===== src/rtl/npn_canon4.sv =====
// Sequential NPN canonicaliser for 4-input truth tables: searches all 384
// (permutation, input-negation) steps, both output polarities per step.
module npn_canon4 #(
  parameter bit          EARLY_EXIT = 1'b0,
  parameter int unsigned TT_W       = 16
) (
  input  logic            clk,
  input  logic            rst,
  input  logic            in_valid,
  output logic            in_ready,
  input  logic [TT_W-1:0] in_tt,
  output logic            out_valid,
  input  logic            out_ready,
  output logic [TT_W-1:0] canon_tt,
  output logic [4:0]      perm_idx,
  output logic [3:0]      in_neg,
  output logic            out_neg,
  output logic            busy
);

  localparam int unsigned CNT_W     = 9;
  localparam logic [CNT_W-1:0] LAST_STEP = CNT_W'(383);

  typedef enum logic [1:0] {
    S_IDLE   = 2'd0,
    S_SEARCH = 2'd1,
    S_DONE   = 2'd2
  } state_t;

  state_t           r_state;
  logic [TT_W-1:0]  r_f;
  logic [TT_W:0]    r_best;
  logic [CNT_W-1:0] r_cnt;

  logic [7:0]       w_lut;
  logic [3:0]       w_n;
  logic [TT_W-1:0]  w_g0;
  logic [TT_W-1:0]  w_g1;
  logic [TT_W-1:0]  w_cand;
  logic             w_cand_o;
  logic             w_better;
  logic             w_last;

  // Lexicographic permutation table, packed as {p(0),p(1),p(2),p(3)}.
  function automatic logic [7:0] perm_lut(input logic [4:0] idx);
    case (idx)
      5'd0:    perm_lut = {2'd0, 2'd1, 2'd2, 2'd3};
      5'd1:    perm_lut = {2'd0, 2'd1, 2'd3, 2'd2};
      5'd2:    perm_lut = {2'd0, 2'd2, 2'd1, 2'd3};
      5'd3:    perm_lut = {2'd0, 2'd2, 2'd3, 2'd1};
      5'd4:    perm_lut = {2'd0, 2'd3, 2'd1, 2'd2};
      5'd5:    perm_lut = {2'd0, 2'd3, 2'd2, 2'd1};
      5'd6:    perm_lut = {2'd1, 2'd0, 2'd2, 2'd3};
      5'd7:    perm_lut = {2'd1, 2'd0, 2'd3, 2'd2};
      5'd8:    perm_lut = {2'd1, 2'd2, 2'd0, 2'd3};
      5'd9:    perm_lut = {2'd1, 2'd2, 2'd3, 2'd0};
      5'd10:   perm_lut = {2'd1, 2'd3, 2'd0, 2'd2};
      5'd11:   perm_lut = {2'd1, 2'd3, 2'd2, 2'd0};
      5'd12:   perm_lut = {2'd2, 2'd0, 2'd1, 2'd3};
      5'd13:   perm_lut = {2'd2, 2'd0, 2'd3, 2'd1};
      5'd14:   perm_lut = {2'd2, 2'd1, 2'd0, 2'd3};
      5'd15:   perm_lut = {2'd2, 2'd1, 2'd3, 2'd0};
      5'd16:   perm_lut = {2'd2, 2'd3, 2'd0, 2'd1};
      5'd17:   perm_lut = {2'd2, 2'd3, 2'd1, 2'd0};
      5'd18:   perm_lut = {2'd3, 2'd0, 2'd1, 2'd2};
      5'd19:   perm_lut = {2'd3, 2'd0, 2'd2, 2'd1};
      5'd20:   perm_lut = {2'd3, 2'd1, 2'd0, 2'd2};
      5'd21:   perm_lut = {2'd3, 2'd1, 2'd2, 2'd0};
      5'd22:   perm_lut = {2'd3, 2'd2, 2'd0, 2'd1};
      5'd23:   perm_lut = {2'd3, 2'd2, 2'd1, 2'd0};
      default: perm_lut = {2'd0, 2'd1, 2'd2, 2'd3};
    endcase
  endfunction

  assign w_lut = perm_lut(r_cnt[8:4]);
  assign w_n   = r_cnt[3:0];

  // Candidate for the current step: g0(m) = f(k), bit p(i) of k = m[i] ^ n[i].
  always_comb begin : cand_eval
    logic [3:0] mv;
    logic [3:0] k;
    w_g0 = '0;
    mv   = '0;
    k    = '0;
    for (int m = 0; m < 16; m++) begin
      mv = 4'(m);
      k  = '0;
      for (int i = 0; i < 4; i++) begin
        k[w_lut[(3-i)*2 +: 2]] = mv[i] ^ w_n[i];
      end
      w_g0[m] = r_f[k];
    end
  end

  // o = 0 wins ties, so polarity 1 is taken only when strictly smaller.
  assign w_g1     = ~w_g0;
  assign w_cand_o = (w_g1 < w_g0);
  assign w_cand   = w_cand_o ? w_g1 : w_g0;
  assign w_better = ({1'b0, w_cand} < r_best);
  assign w_last   = (r_cnt == LAST_STEP) || (EARLY_EXIT && (w_cand == '0));

  always_ff @(posedge clk or posedge rst) begin
    if (rst) begin
      r_state   <= S_IDLE;
      r_f       <= '0;
      r_best    <= '0;
      r_cnt     <= '0;
      in_ready  <= 1'b1;
      out_valid <= 1'b0;
      busy      <= 1'b0;
      canon_tt  <= '0;
      perm_idx  <= '0;
      in_neg    <= '0;
      out_neg   <= 1'b0;
    end else begin
      case (r_state)
        S_IDLE: begin
          if (in_valid && in_ready) begin
            r_f      <= in_tt;
            r_best   <= {1'b1, {TT_W{1'b0}}};
            r_cnt    <= '0;
            in_ready <= 1'b0;
            busy     <= 1'b1;
            r_state  <= S_SEARCH;
          end
        end
        S_SEARCH: begin
          if (w_better) begin
            r_best   <= {1'b0, w_cand};
            canon_tt <= w_cand;
            perm_idx <= r_cnt[8:4];
            in_neg   <= w_n;
            out_neg  <= w_cand_o;
          end
          if (w_last) begin
            busy      <= 1'b0;
            out_valid <= 1'b1;
            r_state   <= S_DONE;
          end else begin
            r_cnt <= r_cnt + CNT_W'(1);
          end
        end
        S_DONE: begin
          if (out_ready) begin
            out_valid <= 1'b0;
            in_ready  <= 1'b1;
            r_state   <= S_IDLE;
          end
        end
        default: r_state <= S_IDLE;
      endcase
    end
  end

endmodule


===== config.mk =====
export PLATFORM = ihp-sg13g2
export DESIGN_NAME = npn_canon4
export DESIGN_NICKNAME = d
export VERILOG_FILES = /design/src/rtl/npn_canon4.sv
export SDC_FILE = /design/constraint.sdc
export NUM_CORES = 1
export LEC_CHECK = 0
export BUFFER_PORTS_ARGS = -buffer_cell sg13g2_buf_2
export CAP_MARGIN = 30
export CORE_MARGIN = 22
export CORE_UTILIZATION = 44
export CTS_CLUSTER_SIZE = 8
export DETAILED_ROUTE_END_ITERATION = 16
export PLACE_DENSITY = 0.74
export REMOVE_ABC_BUFFERS = 1
export SYNTH_ARGS = -nofsm -noshare
export SYNTH_HDL_FRONTEND = slang
export SYNTH_SLANG_ARGS = --single-unit

===== constraint.sdc =====
create_clock -name clk -period 2.6 [get_ports clk]
set_input_delay 0.26 -clock clk [delete_from_list [all_inputs] [get_ports clk]]
set_output_delay 0.26 -clock clk [all_outputs]
set_load 0.01 [all_outputs]

==> results, run 1 <==
- The number of input and output port buffers inserted is 47.
- In this run the power density over the cells is 190 nW/um^2.
- The library cell occupying the most area in the post-synthesis netlist is sg13g2_dfrbpq_1.
- The largest stage delay on the critical path is 220 ps.
- Of the synthesized area, sequential elements account for between 20% and 30%.
- The total clock buffers created by CTS is 17.
- Once detail routing completed, the nets flagged for antenna violations numbered 0.
- In this run, synthesis produced a sequential element count of between 70 and 80.
- The commonest cells after synthesis are sg13g2_mux4_1, sg13g2_dfrbpq_1, sg13g2_buf_1.
- The worst hold margin is 118 ps.
- The number of failing hold endpoints at the final stage is 0.
- The design draws about 3.3 mW.
- The depth of the CTS H-tree is 4.
- The worst hold path stage count is 3.
- The design received a total of 0 well taps at floorplan.
- The tree built by TritonCTS fans out to 71 sinks.
- The initial antenna violation count came to 0.
- The required arrival time at the worst endpoint is 2780 ps.
- The critical path starts at r_cnt[5].
- In this run the critical register-to-register path is launched from r_cnt[5].
- The worst max-slew margin expressed relative to the limit is 75.7%.
- The number of maximum-capacitance violations is 0.
- The cell area that synthesis handed to floorplanning was 13400 sq um.
- The number of different library cells in the post-synthesis netlist is 36.
- The worst-case hold path end point is r_f[15].
- The cell with the largest stage delay on the worst path is sg13g2_dfrbpq_2.
- TritonCTS built the clock tree.
- The starting utilization of the core area is 45.2%.
- Clock-pin slew was measured on the worst setup and hold paths at 30 ps.
- Based on the critical path, the design can be clocked at up to 330 MHz.
- The fraction of final layout cells with drive strength greater than 1 is 19.1%.
- At the worst endpoint, the arrival time is 3210 ps.
- The reg-to-reg endpoint is perm_idx[4].
- 0 antenna diodes ended up in the layout.
- The post-route minimum period is 3030 ps.
- Global routing used 22.5% of the available Metal2 tracks.
- Walking the worst path, the cells encountered are nor2b_1 > buf_2 > nand4_1 > nand4_1 > buf_4 > buf_8 > nor3_2 > buf_1 > and3_1 > a22oi_1 > nand3_1 > buf_8 > buf_8 > buf_8 > xnor2_1 > a22oi_1 > nand3b_1 > o21ai_1 > and3_2 > a21o_2 > buf_8 > mux2_1.
- In this run the core area contains 45 standard-cell rows.
- The core region is 29600 sq um.
- The horizontal extent of the die is 218 um.
- The worst-case clock skew is about 8.4 ps.
- The path type of the worst setup path is register to register.
- Compared with the post-synthesis result, the final layout area differs by 29.7%.
- The count of mapped cells out of synthesis is between 800 and 900.
- The maximum VDD drop is slightly below 7 mV.
- The most common cell type on the critical path is sg13g2_buf_8.
- The number of buffers and inverters on the critical path is 8.
- At the later pin of the worst-skew pair, clock insertion delay measures 300 ps.
- The detail-routed via count per cell is about 6.7.
- The worst hold-check path type is input port to register.
- The height of the chip is 218 um.
- Setup violations remaining at the end of the flow were counted as 40.
- The top flip-flop cell by instance count after synthesis is sg13g2_dfrbpq_1.
- In this design, the largest share of critical-path delay is due to simple AND/OR/NAND/NOR gates.
- For this run, global-route usage on Metal4 was measured as 0.213%.
- The worst-path maximum fanout is 7.
- For this run, the total global-route usage over all layers was measured as 9.13%.
- STA classifies the critical path startpoint as a register.
- The HPWL reported at the end of detailed placement is approximately 26000 um.
- The beginning of the worst hold path is in_tt[15].
- The run finished, with violations left.
- After filler insertion, the fill cell instance count of the layout stands at 1544.
- The area of the die is 47600 sq um.
- Counting along the longest clock path gives a buffer depth of 2.
- The Metal3 track utilization from global routing is roughly 15%.
- The worst setup path is captured at a register.
- The peak-usage layer in the global routing report is Metal2.
- The routed design has 33700 um of wire.
- The checks that failed: fanout limit, setup timing.
- The final net count is between 1000 and 1500.
- The standby leakage power is 902 nW.
- Dividing the detail-routed wire length by the instance count gives 28.8 um.
- The top cell type by area accounts for a little over a quarter of the synthesized area.
- In this run the mean area of a mapped cell was roughly 16 sq um.
- The number of iterations in the first detailed-routing pass is 5.
- The global-route wire length before repair is 50700 um.
- In the post-synthesis netlist, the cell with the most instances is sg13g2_mux4_1.
- The sum of overflow across all layers after global routing is 0.
- The share of the clock period used by the worst path after layout is 117%.
- The via count of the first global-routing pass came to between 7000 and 8000.
- For the pin with the worst max-slew slack, the measured transition is 609 ps.
- The buffer type at the clock tree root is sg13g2_buf_8.
- Setup slack on the critical path of the routed design comes to -430 ps.
- Setup repair after global routing could not meet its margin everywhere.
- The global placement routability congestion is 0.533.
- The worst register-to-register path has a depth of 22.
- The total DRC errors in the routed layout is 0.
- Entering global routing, the biggest net connects 17 pins.
- Buffers inserted to repair hold after CTS numbered 0.
- The number of max-fanout violations in the final report is 1.
- Ranked by total cell area, the synthesized netlist is headed by sg13g2_dfrbpq_1, sg13g2_mux4_1, sg13g2_mux2_1, sg13g2_o21ai_1, sg13g2_buf_1.
- In this run, the number of DRC markers left after iteration 0 of detailed routing was around 570.
- The overall via count from detail_route is 7821.
- For this run, the number of Yosys warnings is 1.
- The worst setup slack for register-to-register paths is -430 ps.
- The I/O pin total is between 40 and 50.
- The number of max-slew violations in the final report is 0.
-- cells by family after synthesis --
| family | Yosys count | synth area share [%] |
|---|---|---|
| compound gates | 143 | 11.4 |
| other cells | 1 | 0.0544 |
| flops | 71 | 26.1 |
| mux | 115 | 27.0 |
| buf+inv | 158 | 10.6 |
| xor+xnor | 28 | 3.04 |
| simple gates | 311 | 21.8 |
-- metrics by stage --
stage / cell area (sq um) / std cells / utilization (%) / TNS, ps / worst slack (ps)
2_1_floorplan: 12200 / 716 / - / -47780 / -1330
6_report: 17300 / 1170 / 58.6 / -15900 / -430
3_3_place_gp: 15600 / 1089 / 52.7 / -14320 / -382
5_1_grt: 17300 / 1170 / 58.6 / -21120 / -592
4_1_cts: 17000 / 1151 / 57.4 / -10290 / -283
3_5_place_dp: 15600 / 1089 / 52.7 / -17530 / -469
-- state kept, by name, indices dropped and copies added (netlist names) --
signal / cells
busy: 1
canon_tt: 15
in_neg: 4
in_ready: 1
out_neg: 1
out_valid: 1
perm_idx: 5
r_best: 16
r_cnt: 9
r_f: 16
r_state: 2
-- final cells by class --
cell class,count,area [sq um],area share [%]
clock buffer,17,749,4.33
clock inverter,9,49.0,0.283
inverter,47,256,1.48
multi-input combinational,597,8560,49.4
sequential,71,3490,20.1
tie,1,7.26,0.0419
timing repair buffer,428,4210,24.3
-- worst min-delay path, stage by stage --
cell and delay (ps):
sg13g2_buf_2 60, sg13g2_nand2_1 30, sg13g2_o21ai_1 40
-- worst max path at each step --
| stage | endpoint | slack [ps] | depth (start not counted) |
|---|---|---|---|
| 6_report | perm_idx[4] | -430 | 22 |
| 5_1_grt | r_best[10] | -590 | 21 |
| 4_1_cts | canon_tt[6] | -280 | 19 |
| 3_5_place_dp | canon_tt[7] | -470 | 19 |
| 3_3_place_gp | perm_idx[1] | -380 | 20 |
| 2_1_floorplan | out_neg | -1330 | 12 |
-- cells in the final DEF (no fill, tap or decap), drive strengths merged --
cell    netlist  routed
tielo         1       1
or2           6       6
nand2b       13      13
xnor2        28      28
or4           3       3
mux4         76      76
dfrbpq       71      71
and2         35      35
mux2         39      39
nand3b        7       7
nor2         59      59
nor4          9       9
nor3         28      28
or3          12      12
a22oi        22      22
inv          47      56
a221oi       24      24
buf         111     445
o21ai        54      54
a21o         14      14
nand4        25      25
a21oi        29      29
nand3        27      27
nand2        53      53
nor2b        25      25
and3          9       9
-- timing repair --
| action | 4_1_cts | 5_1_grt |
|---|---|---|
| gates resized for setup | 55 | 25 |
| setup buffers | 39 | 23 |
| cloned | 0 | 0 |
| pin swaps | 41 | 46 |
| setup endpoints to repair | 40 | 40 |
-- report_power, final --
part | switching (mW) | internal, mW | total (mW)
Sequential | 0.0238 | 1.43 | 1.46
Clock | 0.424 | 0.931 | 1.36
Combinational | 0.235 | 0.245 | 0.480
Total | 0.683 | 2.61 | 3.29
-- routing by layer --
layer | routed length [um] | share of wire, %
Metal3 | 15100 | 45
Metal2 | 16300 | 49
Metal5 | 121 | 0.36
Metal4 | 2140 | 6.4
No activity file was read; power rests on OpenSTA's default activity.
==> run 2: changes to the inputs <==
Settings changed: PLACE_DENSITY 0.74 to 0.72.
Clock period 2.6 ns to 3.3 ns, I/O delays scaled along.
==> results, run 2 (same netlist as run 1, synthesis figures left out) <==
- The Metal4 capacity usage during global routing is 0.0557% (was 0.213%).
- The largest stage delay on the critical path is 280 ps (was 220 ps).
- The fraction of final layout cells with drive strength greater than 1 came to 14.4% (was 19.1%).
- The number of cell rows is 45 (unchanged).
- The total clock buffers created by CTS is 17 (unchanged).
- The required arrival time at the worst endpoint is 3480 ps (was 2780 ps).
- Status: complete, but fails checks (unchanged).
- The number of tap instances is 0 (unchanged).
- Chain of cells forming the critical path: buf_1 > nor2b_1 > a221oi_1 > a22oi_1 > nand2_1 > buf_2 > mux4_1 > mux4_1 > nor2b_1 > o21ai_1 > nand3_1 > and2_1 > or4_1 > and3_2 > a21oi_2 > buf_4 > mux2_1 (was nor2b_1 > buf_2 > nand4_1 > nand4_1 > buf_4 > buf_8 > nor3_2 > buf_1 > and3_1 > a22oi_1 > nand3_1 > buf_8 > buf_8 > buf_8 > xnor2_1 > a22oi_1 > nand3b_1 > o21ai_1 > and3_2 > a21o_2 > buf_8 > mux2_1).
- The total DRC errors in the routed layout is 0 (unchanged).
- The clock network latency to the later pin of the worst-skew pair was 310 ps (was 300 ps).
- Failing checks: fanout limit (was fanout limit, setup timing).
- The total length of routed Metal3 wires is 13900 um (was 15100 um).
- The final-report setup violation count came to 0 (was 40).
- The total wire length is 29300 um (was 33700 um).
- The portion of total power attributed to the clock network came to 42.0% (was 41.2%).
- The total placed cells including tap cells is 888 (was 1089).
- The HPWL reported at the end of detailed placement is 22900 um (was 25700 um).
- The sum of overflow across all layers after global routing is 0 (unchanged).
- The number of max-fanout violations in the final report is 1 (unchanged).
- The global placement routability congestion is 0.511 (was 0.533).
- The placement-stage worst setup slack is 3.60 ps (was -469 ps).
- The total number of clock tree sinks is 71 (unchanged).
- The clock tree from TritonCTS is done (unchanged).
- The top cell family by delay on the critical path is simple AND/OR/NAND/NOR gates (unchanged).
- The clock slew at the register clock pins of the worst setup and hold paths is 30 ps (about the same).
- The global-route wire length before repair was 45700 um (was 50700 um).
- The sequential cell area is 3480 sq um (was 3490 sq um).
- The area occupied by multi-input gates was 8490 sq um (was 8560 sq um).
- Largest registers: r_best x16, r_f x16, canon_tt x15 (unchanged).
- The number of antenna diodes was 0 (unchanged).
- The worst-path maximum fanout is 8 (was 7).
- The horizontal extent of the die is 218 um (unchanged).
- Setup repair after global routing missed its margin: false (was true).
- The path type of the worst setup path is register to register (unchanged).
- The proportion of power drawn by combinational gates was 12.1% (was 14.6%).
- The initial antenna violation count was 0 (unchanged).
- The area overhead of the layout relative to synthesis came to 9.96% (was 29.7%).
- The switching share of power came to 19.8% (was 20.7%).
- The remaining antenna violation count after routing is 0 (unchanged).
- The maximum clock frequency is 318 MHz (was 330 MHz).
- The areal power density over the cells is 171 nW/um^2 (was 190 nW/um^2).
- The final net count is 943 (was 1183).
- The actual transition at the worst max-transition pin was 650 ps (was 609 ps).
- The internal power came to 2.01 mW (was 2.61 mW).
- The standby leakage power came to 1030 nW (was 902 nW).
- The cell with the largest stage delay on the worst path is sg13g2_a221oi_1 (was sg13g2_dfrbpq_2).
- The amount of wire on Metal4 after detailed routing came to 1590 um (was 2140 um).
- Leading cell types in the layout, fill and taps excluded: sg13g2_buf_1, sg13g2_mux4_1, sg13g2_buf_2 (was sg13g2_buf_1, sg13g2_buf_2, sg13g2_mux4_1).
- The overall via count from detail_route is 6813 (was 7821).
- The proportion of power drawn by flip-flops and latches is 45.9% (was 44.3%).
- The number of fill cells in the layout is 1666 (was 1544).
- The starting utilization of the core area is 45.2% (unchanged).
- The maximum VDD drop is 3.35 mV (was 6.87 mV).
- The post-route minimum period is 3140 ps (was 3030 ps).
- The via count of the first global-routing pass is 6812 (was 7424).
- The filler-free cell count of the finished design is 930 (was 1170).
- The number of buffers inserted by hold repair at cts is 0 (unchanged).
- The maximum number of pins on one net before global-route repair is 17 (unchanged).
- The height of the chip is 218 um (unchanged).
- The setup TNS after final layout is 0 ps (was -15900 ps).
- The Metal2 wire length is 13800 um (was 16300 um).
- The peak-usage layer in the global routing report is Metal2 (unchanged).
- The number of input and output port buffers inserted was 47 (unchanged).
- The I/O pin total is 49 (unchanged).
- The global-route total usage across every layer is 8.21% (was 9.13%).
- The detail-routed via count per cell was 7.33 (was 6.68).
- The most common cell after layout, fill and taps aside is sg13g2_buf_1 (unchanged).
- The number of max-slew violations in the final report is 0 (unchanged).
- The utilization of the core after routing is 49.7% (was 58.6%).
- The worst max-slew margin expressed relative to the limit came to 74.1% (was 75.7%).
- The average detailed-routed wire length per instance was 31.5 um (was 28.8 um).
- The total core area was 29600 sq um (unchanged).
- The buffer and inverter count on the worst path was 3 (was 8).
- The buffer type at the clock tree root is sg13g2_buf_8 (unchanged).
- The area of the die is 47600 sq um (unchanged).
- The startpoint class of the critical path is a register (unchanged).
- The worst hold-check path type is input port to register (unchanged).
- The fraction of Metal2 tracks used by global routing was 19.4% (was 22.5%).
- The net switching power is 0.496 mW (was 0.683 mW).
- The number of design-rule violations left by the first detailed-router iteration is 403 (was 569).
- The critical path endpoint category was a register (unchanged).
- The setup slack of the critical path after layout is 157 ps (was -430 ps).
- The number of iterations in the first detailed-routing pass is 4 (was 5).
- The number of maximum-capacitance violations is 0 (unchanged).
- The arrival time of data at the critical path endpoint was 3320 ps (was 3210 ps).
- The depth of the CTS H-tree is 4 (unchanged).
- The number of failing hold endpoints at the final stage was 0 (unchanged).
- The Metal3 track utilization from global routing is 14.0% (was 14.6%).
- The share of the clock period used by the worst path after layout was 95.2% (was 117%).
- The worst-case clock skew is 23.0 ps (was 8.41 ps).
- The buffer levels on the longest clock path came to 2 (unchanged).
run 2: cell types whose count changed in the layout (fill, tap and decap cells not counted), moves of 3 or more:
cell             previous run  this run
sg13g2_nor3_2              12         7
sg13g2_dfrbpq_2             4         1
sg13g2_buf_4               13         5
sg13g2_buf_8               45         8
sg13g2_and2_2               4         1
sg13g2_buf_16              19        16
sg13g2_a21oi_1             23        26
sg13g2_and2_1              31        34
sg13g2_a21oi_2              6         3
sg13g2_buf_2               97        73
sg13g2_buf_1              271       103
sg13g2_dfrbpq_1            67        70
sg13g2_nor3_1              16        21
run 2: path summary, 6_finish.rpt:
| kind | start | endpoint | slack, ps | cells past startpoint |
|---|---|---|---|---|
| max in group asynchronous | rst | canon_tt[2] | 2100 | 6 |
| worst max-delay path | r_cnt[7] | in_neg[2] | 160 | 17 |
| worst max register to register | r_cnt[7] | in_neg[2] | 160 | 17 |
| worst min-delay path | in_tt[11] | r_f[11] | 170 | 3 |
| worst min register to register | out_valid | out_valid | 300 | 2 |
| min in group asynchronous | rst | out_valid | 320 | 2 |
run 2: worst reg2reg max path: cells and delay by family (launching register included):
family / cells / stage delay (ps)
buffers and inverters: 3 / 500
AO/OA/AOI/OAI: 4 / 790
multiplexers: 3 / 700
AND/OR/NAND/NOR: 7 / 810
flip-flops: 1 / 260
run 2: power by group through the flow:
stage | clock network, mW | logic [mW] | registers (mW)
finish | 1.05 | 0.304 | 1.15
CTS | 1.07 | 0.295 | 1.15
global placement | 0 | 0.290 | 1.16
global route | 1.12 | 0.327 | 1.15
detailed placement | 0 | 0.294 | 1.16
floorplan | 0 | 0.200 | 1.16
run 2: what timing repair did:
| item | CTS | global route |
|---|---|---|
| setup buffers | 0 | 16 |
| pin swaps | 1 | 14 |
| resized for setup | 1 | 26 |
| endpoints found under the setup margin | 1 | 39 |
run 2: through the flow:
step	cell area (sq um)	hold WS (ps)	total power, mW
final	14700	173	2.51
after global routing	14700	97.5	2.60
after global placement	13600	283	1.45
after CTS	14400	179	2.51
after detailed placement	13600	289	1.45
after floorplan	12200	298	1.36
run 2: area by class of cell:
type | instances | area share [%]
tie cells | 1 | 0.0494
flip-flops and latches | 71 | 23.7
clock inverters | 9 | 0.334
multi-input cells | 597 | 57.8
clock buffers | 17 | 5.10
inverters | 47 | 1.74
repair buffers | 188 | 11.2
run 2: routing by layer:
metal / share of wire [%] / up-vias
Metal5: 0.058 / -
Metal1: - / 3324
Metal4: 5.4 / 5
Metal2: 47 / 3207
Metal3: 47 / 277
==> run 3: changes to the inputs <==
Settings changed: BUFFER_PORTS_ARGS -buffer_cell sg13g2_buf_2 to unset, DONT_BUFFER_PORTS set to 1, PLACE_DENSITY 0.72 to 0.7.
==> results, run 3 (same netlist as run 1, synthesis figures left out) <==
- Status: complete, but fails checks (unchanged).
- Failing checks: fanout limit (unchanged).
- The beginning of the critical path is r_cnt[8] (was r_cnt[7]).
- The number of maximum-capacitance violations is 0 (unchanged).
- The number of antenna diodes came to 0 (unchanged).
- The worst setup slack for register-to-register paths came to 110 ps (was 160 ps).
- The via count of the first global-routing pass was 6546 (was 6812).
- The maximum number of pins on one net before global-route repair is 17 (unchanged).
- The initial antenna violation count was 0 (unchanged).
- The total wire length is 29900 um (was 29300 um).
- The areal power density over the cells is 176 nW/um^2 (was 171 nW/um^2).
- The filler-free cell count of the finished design is 903 (was 930).
- The total placed cells including tap cells came to 850 (was 888).
- The standby leakage power is 1040 nW (was 1030 nW).
- The number of max-slew violations in the final report is 0 (unchanged).
- The beginning of the worst hold path is in_tt[14] (was in_tt[11]).
- The clock slew at the register clock pins of the worst setup and hold paths is 30 ps (about the same).
- The critical path endpoint category is a register (unchanged).
- The overall via count from detail_route was 6727 (was 6813).
- The area overhead of the layout relative to synthesis is 7.75% (was 9.96%).
- The horizontal extent of the die is 218 um (unchanged).
- The area of the die came to 47600 sq um (unchanged).
- The required arrival time at the worst endpoint is 3480 ps (about the same).
- Leading cell types in the layout, fill and taps excluded: sg13g2_buf_1, sg13g2_mux4_1, sg13g2_dfrbpq_1 (was sg13g2_buf_1, sg13g2_mux4_1, sg13g2_buf_2).
- The number of design-rule violations left by the first detailed-router iteration is 434 (was 403).
- The average detailed-routed wire length per instance was 33.1 um (was 31.5 um).
- The starting utilization of the core area was 45.2% (unchanged).
- The total number of clock tree sinks was 71 (unchanged).
- The number of input and output port buffers inserted is 0 (was 47).
- The number of buffers inserted by hold repair at cts is 0 (unchanged).
- The global placement routability congestion came to 0.550 (was 0.511).
- The maximum clock frequency was 314 MHz (was 318 MHz).
- The number of tap instances came to 0 (unchanged).
- The buffer type at the clock tree root is sg13g2_buf_8 (unchanged).
- The number of fill cells in the layout is 1660 (was 1666).
- The post-route minimum period is 3190 ps (was 3140 ps).
- The area occupied by multi-input gates is 8490 sq um (about the same).
- The path type of the worst setup path was register to register (unchanged).
- The remaining antenna violation count after routing is 0 (unchanged).
- The HPWL reported at the end of detailed placement is 23100 um (was 22900 um).
- Largest registers: r_best x16, r_f x16, canon_tt x15 (unchanged).
- The clock tree from TritonCTS is done (unchanged).
- The number of cell rows is 45 (unchanged).
- The total DRC errors in the routed layout is 0 (unchanged).
- The number of failing hold endpoints at the final stage was 0 (unchanged).
- The worst-path maximum fanout is 7 (was 8).
- The actual transition at the worst max-transition pin is 406 ps (was 650 ps).
- The worst hold-check path type was input port to register (unchanged).
- The number of iterations in the first detailed-routing pass is 4 (unchanged).
- The sum of overflow across all layers after global routing is 0 (unchanged).
- The worst-case clock skew is 10.8 ps (was 23.0 ps).
- The arrival time of data at the critical path endpoint came to 3370 ps (was 3320 ps).
- The clock network latency to the later pin of the worst-skew pair is 300 ps (was 310 ps).
- The maximum VDD drop was 2.91 mV (was 3.35 mV).
- The worst max-slew margin expressed relative to the limit is 83.8% (was 74.1%).
- The fraction of final layout cells with drive strength greater than 1 is 9.19% (was 14.4%).
- The startpoint of the worst-slack reg-to-reg timing path is r_cnt[8] (was r_cnt[7]).
- The buffer levels on the longest clock path is 2 (unchanged).
- The sequential cell area is 3480 sq um (about the same).
- The most common cell after layout, fill and taps aside is sg13g2_buf_1 (unchanged).
- Setup repair after global routing missed its margin: true (was false).
- The global-route wire length before repair is 45400 um (was 45700 um).
- The share of the clock period used by the worst path after layout is 96.6% (was 95.2%).
- The height of the chip is 218 um (unchanged).
- The setup TNS after final layout is 0 ps (unchanged).
- The I/O pin total came to 49 (unchanged).
- The final-report setup violation count is 0 (unchanged).
- The final net count is 916 (was 943).
- The detail-routed via count per cell is 7.45 (was 7.33).
- The total clock buffers created by CTS is 17 (unchanged).
- The global-route total usage across every layer was 8.24% (was 8.21%).
- The number of max-fanout violations in the final report is 1 (unchanged).
- The startpoint class of the critical path is a register (unchanged).
- The depth of the CTS H-tree was 4 (unchanged).
- The total core area is 29600 sq um (unchanged).
run 3: cell types whose count changed in the layout (fill, tap and decap cells not counted), sizes merged:
cell / previous run / this run
buf: 205 / 178
run 3: path summary, 6_finish.rpt:
| path | end | depth (start not counted) |
|---|---|---|
| min | r_f[14] | 2 |
| min in group asynchronous | r_best[11] | 2 |
| max in group asynchronous | r_cnt[5] | 5 |
| max | canon_tt[0] | 18 |
| min reg2reg | canon_tt[3] | 2 |
| max reg2reg | canon_tt[0] | 18 |
run 3: metal layers:
layer / wire length, um / global-route usage (%) / up-vias
Metal3: 14300 / 14.1 / 280
Metal1: - / - / 3276
Metal4: 1640 / 0.204 / 10
Metal2: 13900 / 19.2 / 3161
Metal5: 82 / 0 / -
run 3: power breakdown:
part | switching, mW | internal (mW) | total (mW)
clock | 0.344 | 0.734 | 1.08
combinational | 0.158 | 0.143 | 0.302
sequential | 0.0204 | 1.13 | 1.15
run 3: stage by stage:
| step | util, % | area [sq um] | hold slack [ps] | power, mW | setup slack [ps] |
|---|---|---|---|---|---|
| after global routing | 48.7 | 14400 | 87.8 | 2.61 | -44.6 |
| after CTS | 47.8 | 14100 | 85.9 | 2.53 | 14.4 |
| after global placement | 44.8 | 13300 | 329 | 1.44 | 22.3 |
| final | 48.7 | 14400 | 121 | 2.53 | 111 |
| after detailed placement | 44.8 | 13300 | 329 | 1.44 | -11.1 |
| after floorplan | - | 12200 | 298 | 1.36 | -632 |
run 3: critical path, stage by stage (launching register included):
cell,delay (ps)
sg13g2_dfrbpq_1,220
sg13g2_buf_2,120
sg13g2_buf_1,100
sg13g2_nand2b_1,140
sg13g2_a221oi_1,220
sg13g2_buf_1,130
sg13g2_a22oi_1,150
sg13g2_nand2_2,180
sg13g2_mux4_1,270
sg13g2_mux4_1,250
sg13g2_nor2b_1,130
sg13g2_o21ai_1,100
sg13g2_nand3_1,110
sg13g2_and2_1,100
sg13g2_or4_1,220
sg13g2_and3_1,130
sg13g2_a21oi_2,160
sg13g2_buf_4,170
sg13g2_mux2_1,160
run 3: cell type report:
| class | instances | share of cell area, % |
|---|---|---|
| Inverter | 47 | 1.78 |
| Clock inverter | 9 | 0.341 |
| Sequential cell | 71 | 24.2 |
| Tie cell | 1 | 0.0504 |
| Multi-Input combinational cell | 597 | 59.0 |
| Timing Repair Buffer | 161 | 9.45 |
| Clock buffer | 17 | 5.21 |
run 3: repair_timing:
| action | 4_1_cts | 5_1_grt |
|---|---|---|
| setup endpoints to repair | 10 | 40 |
| endpoints found under the hold margin | 0 | 0 |
| resized for setup | 4 | 18 |
| setup buffers | 6 | 21 |
| pin swaps | 3 | 17 |
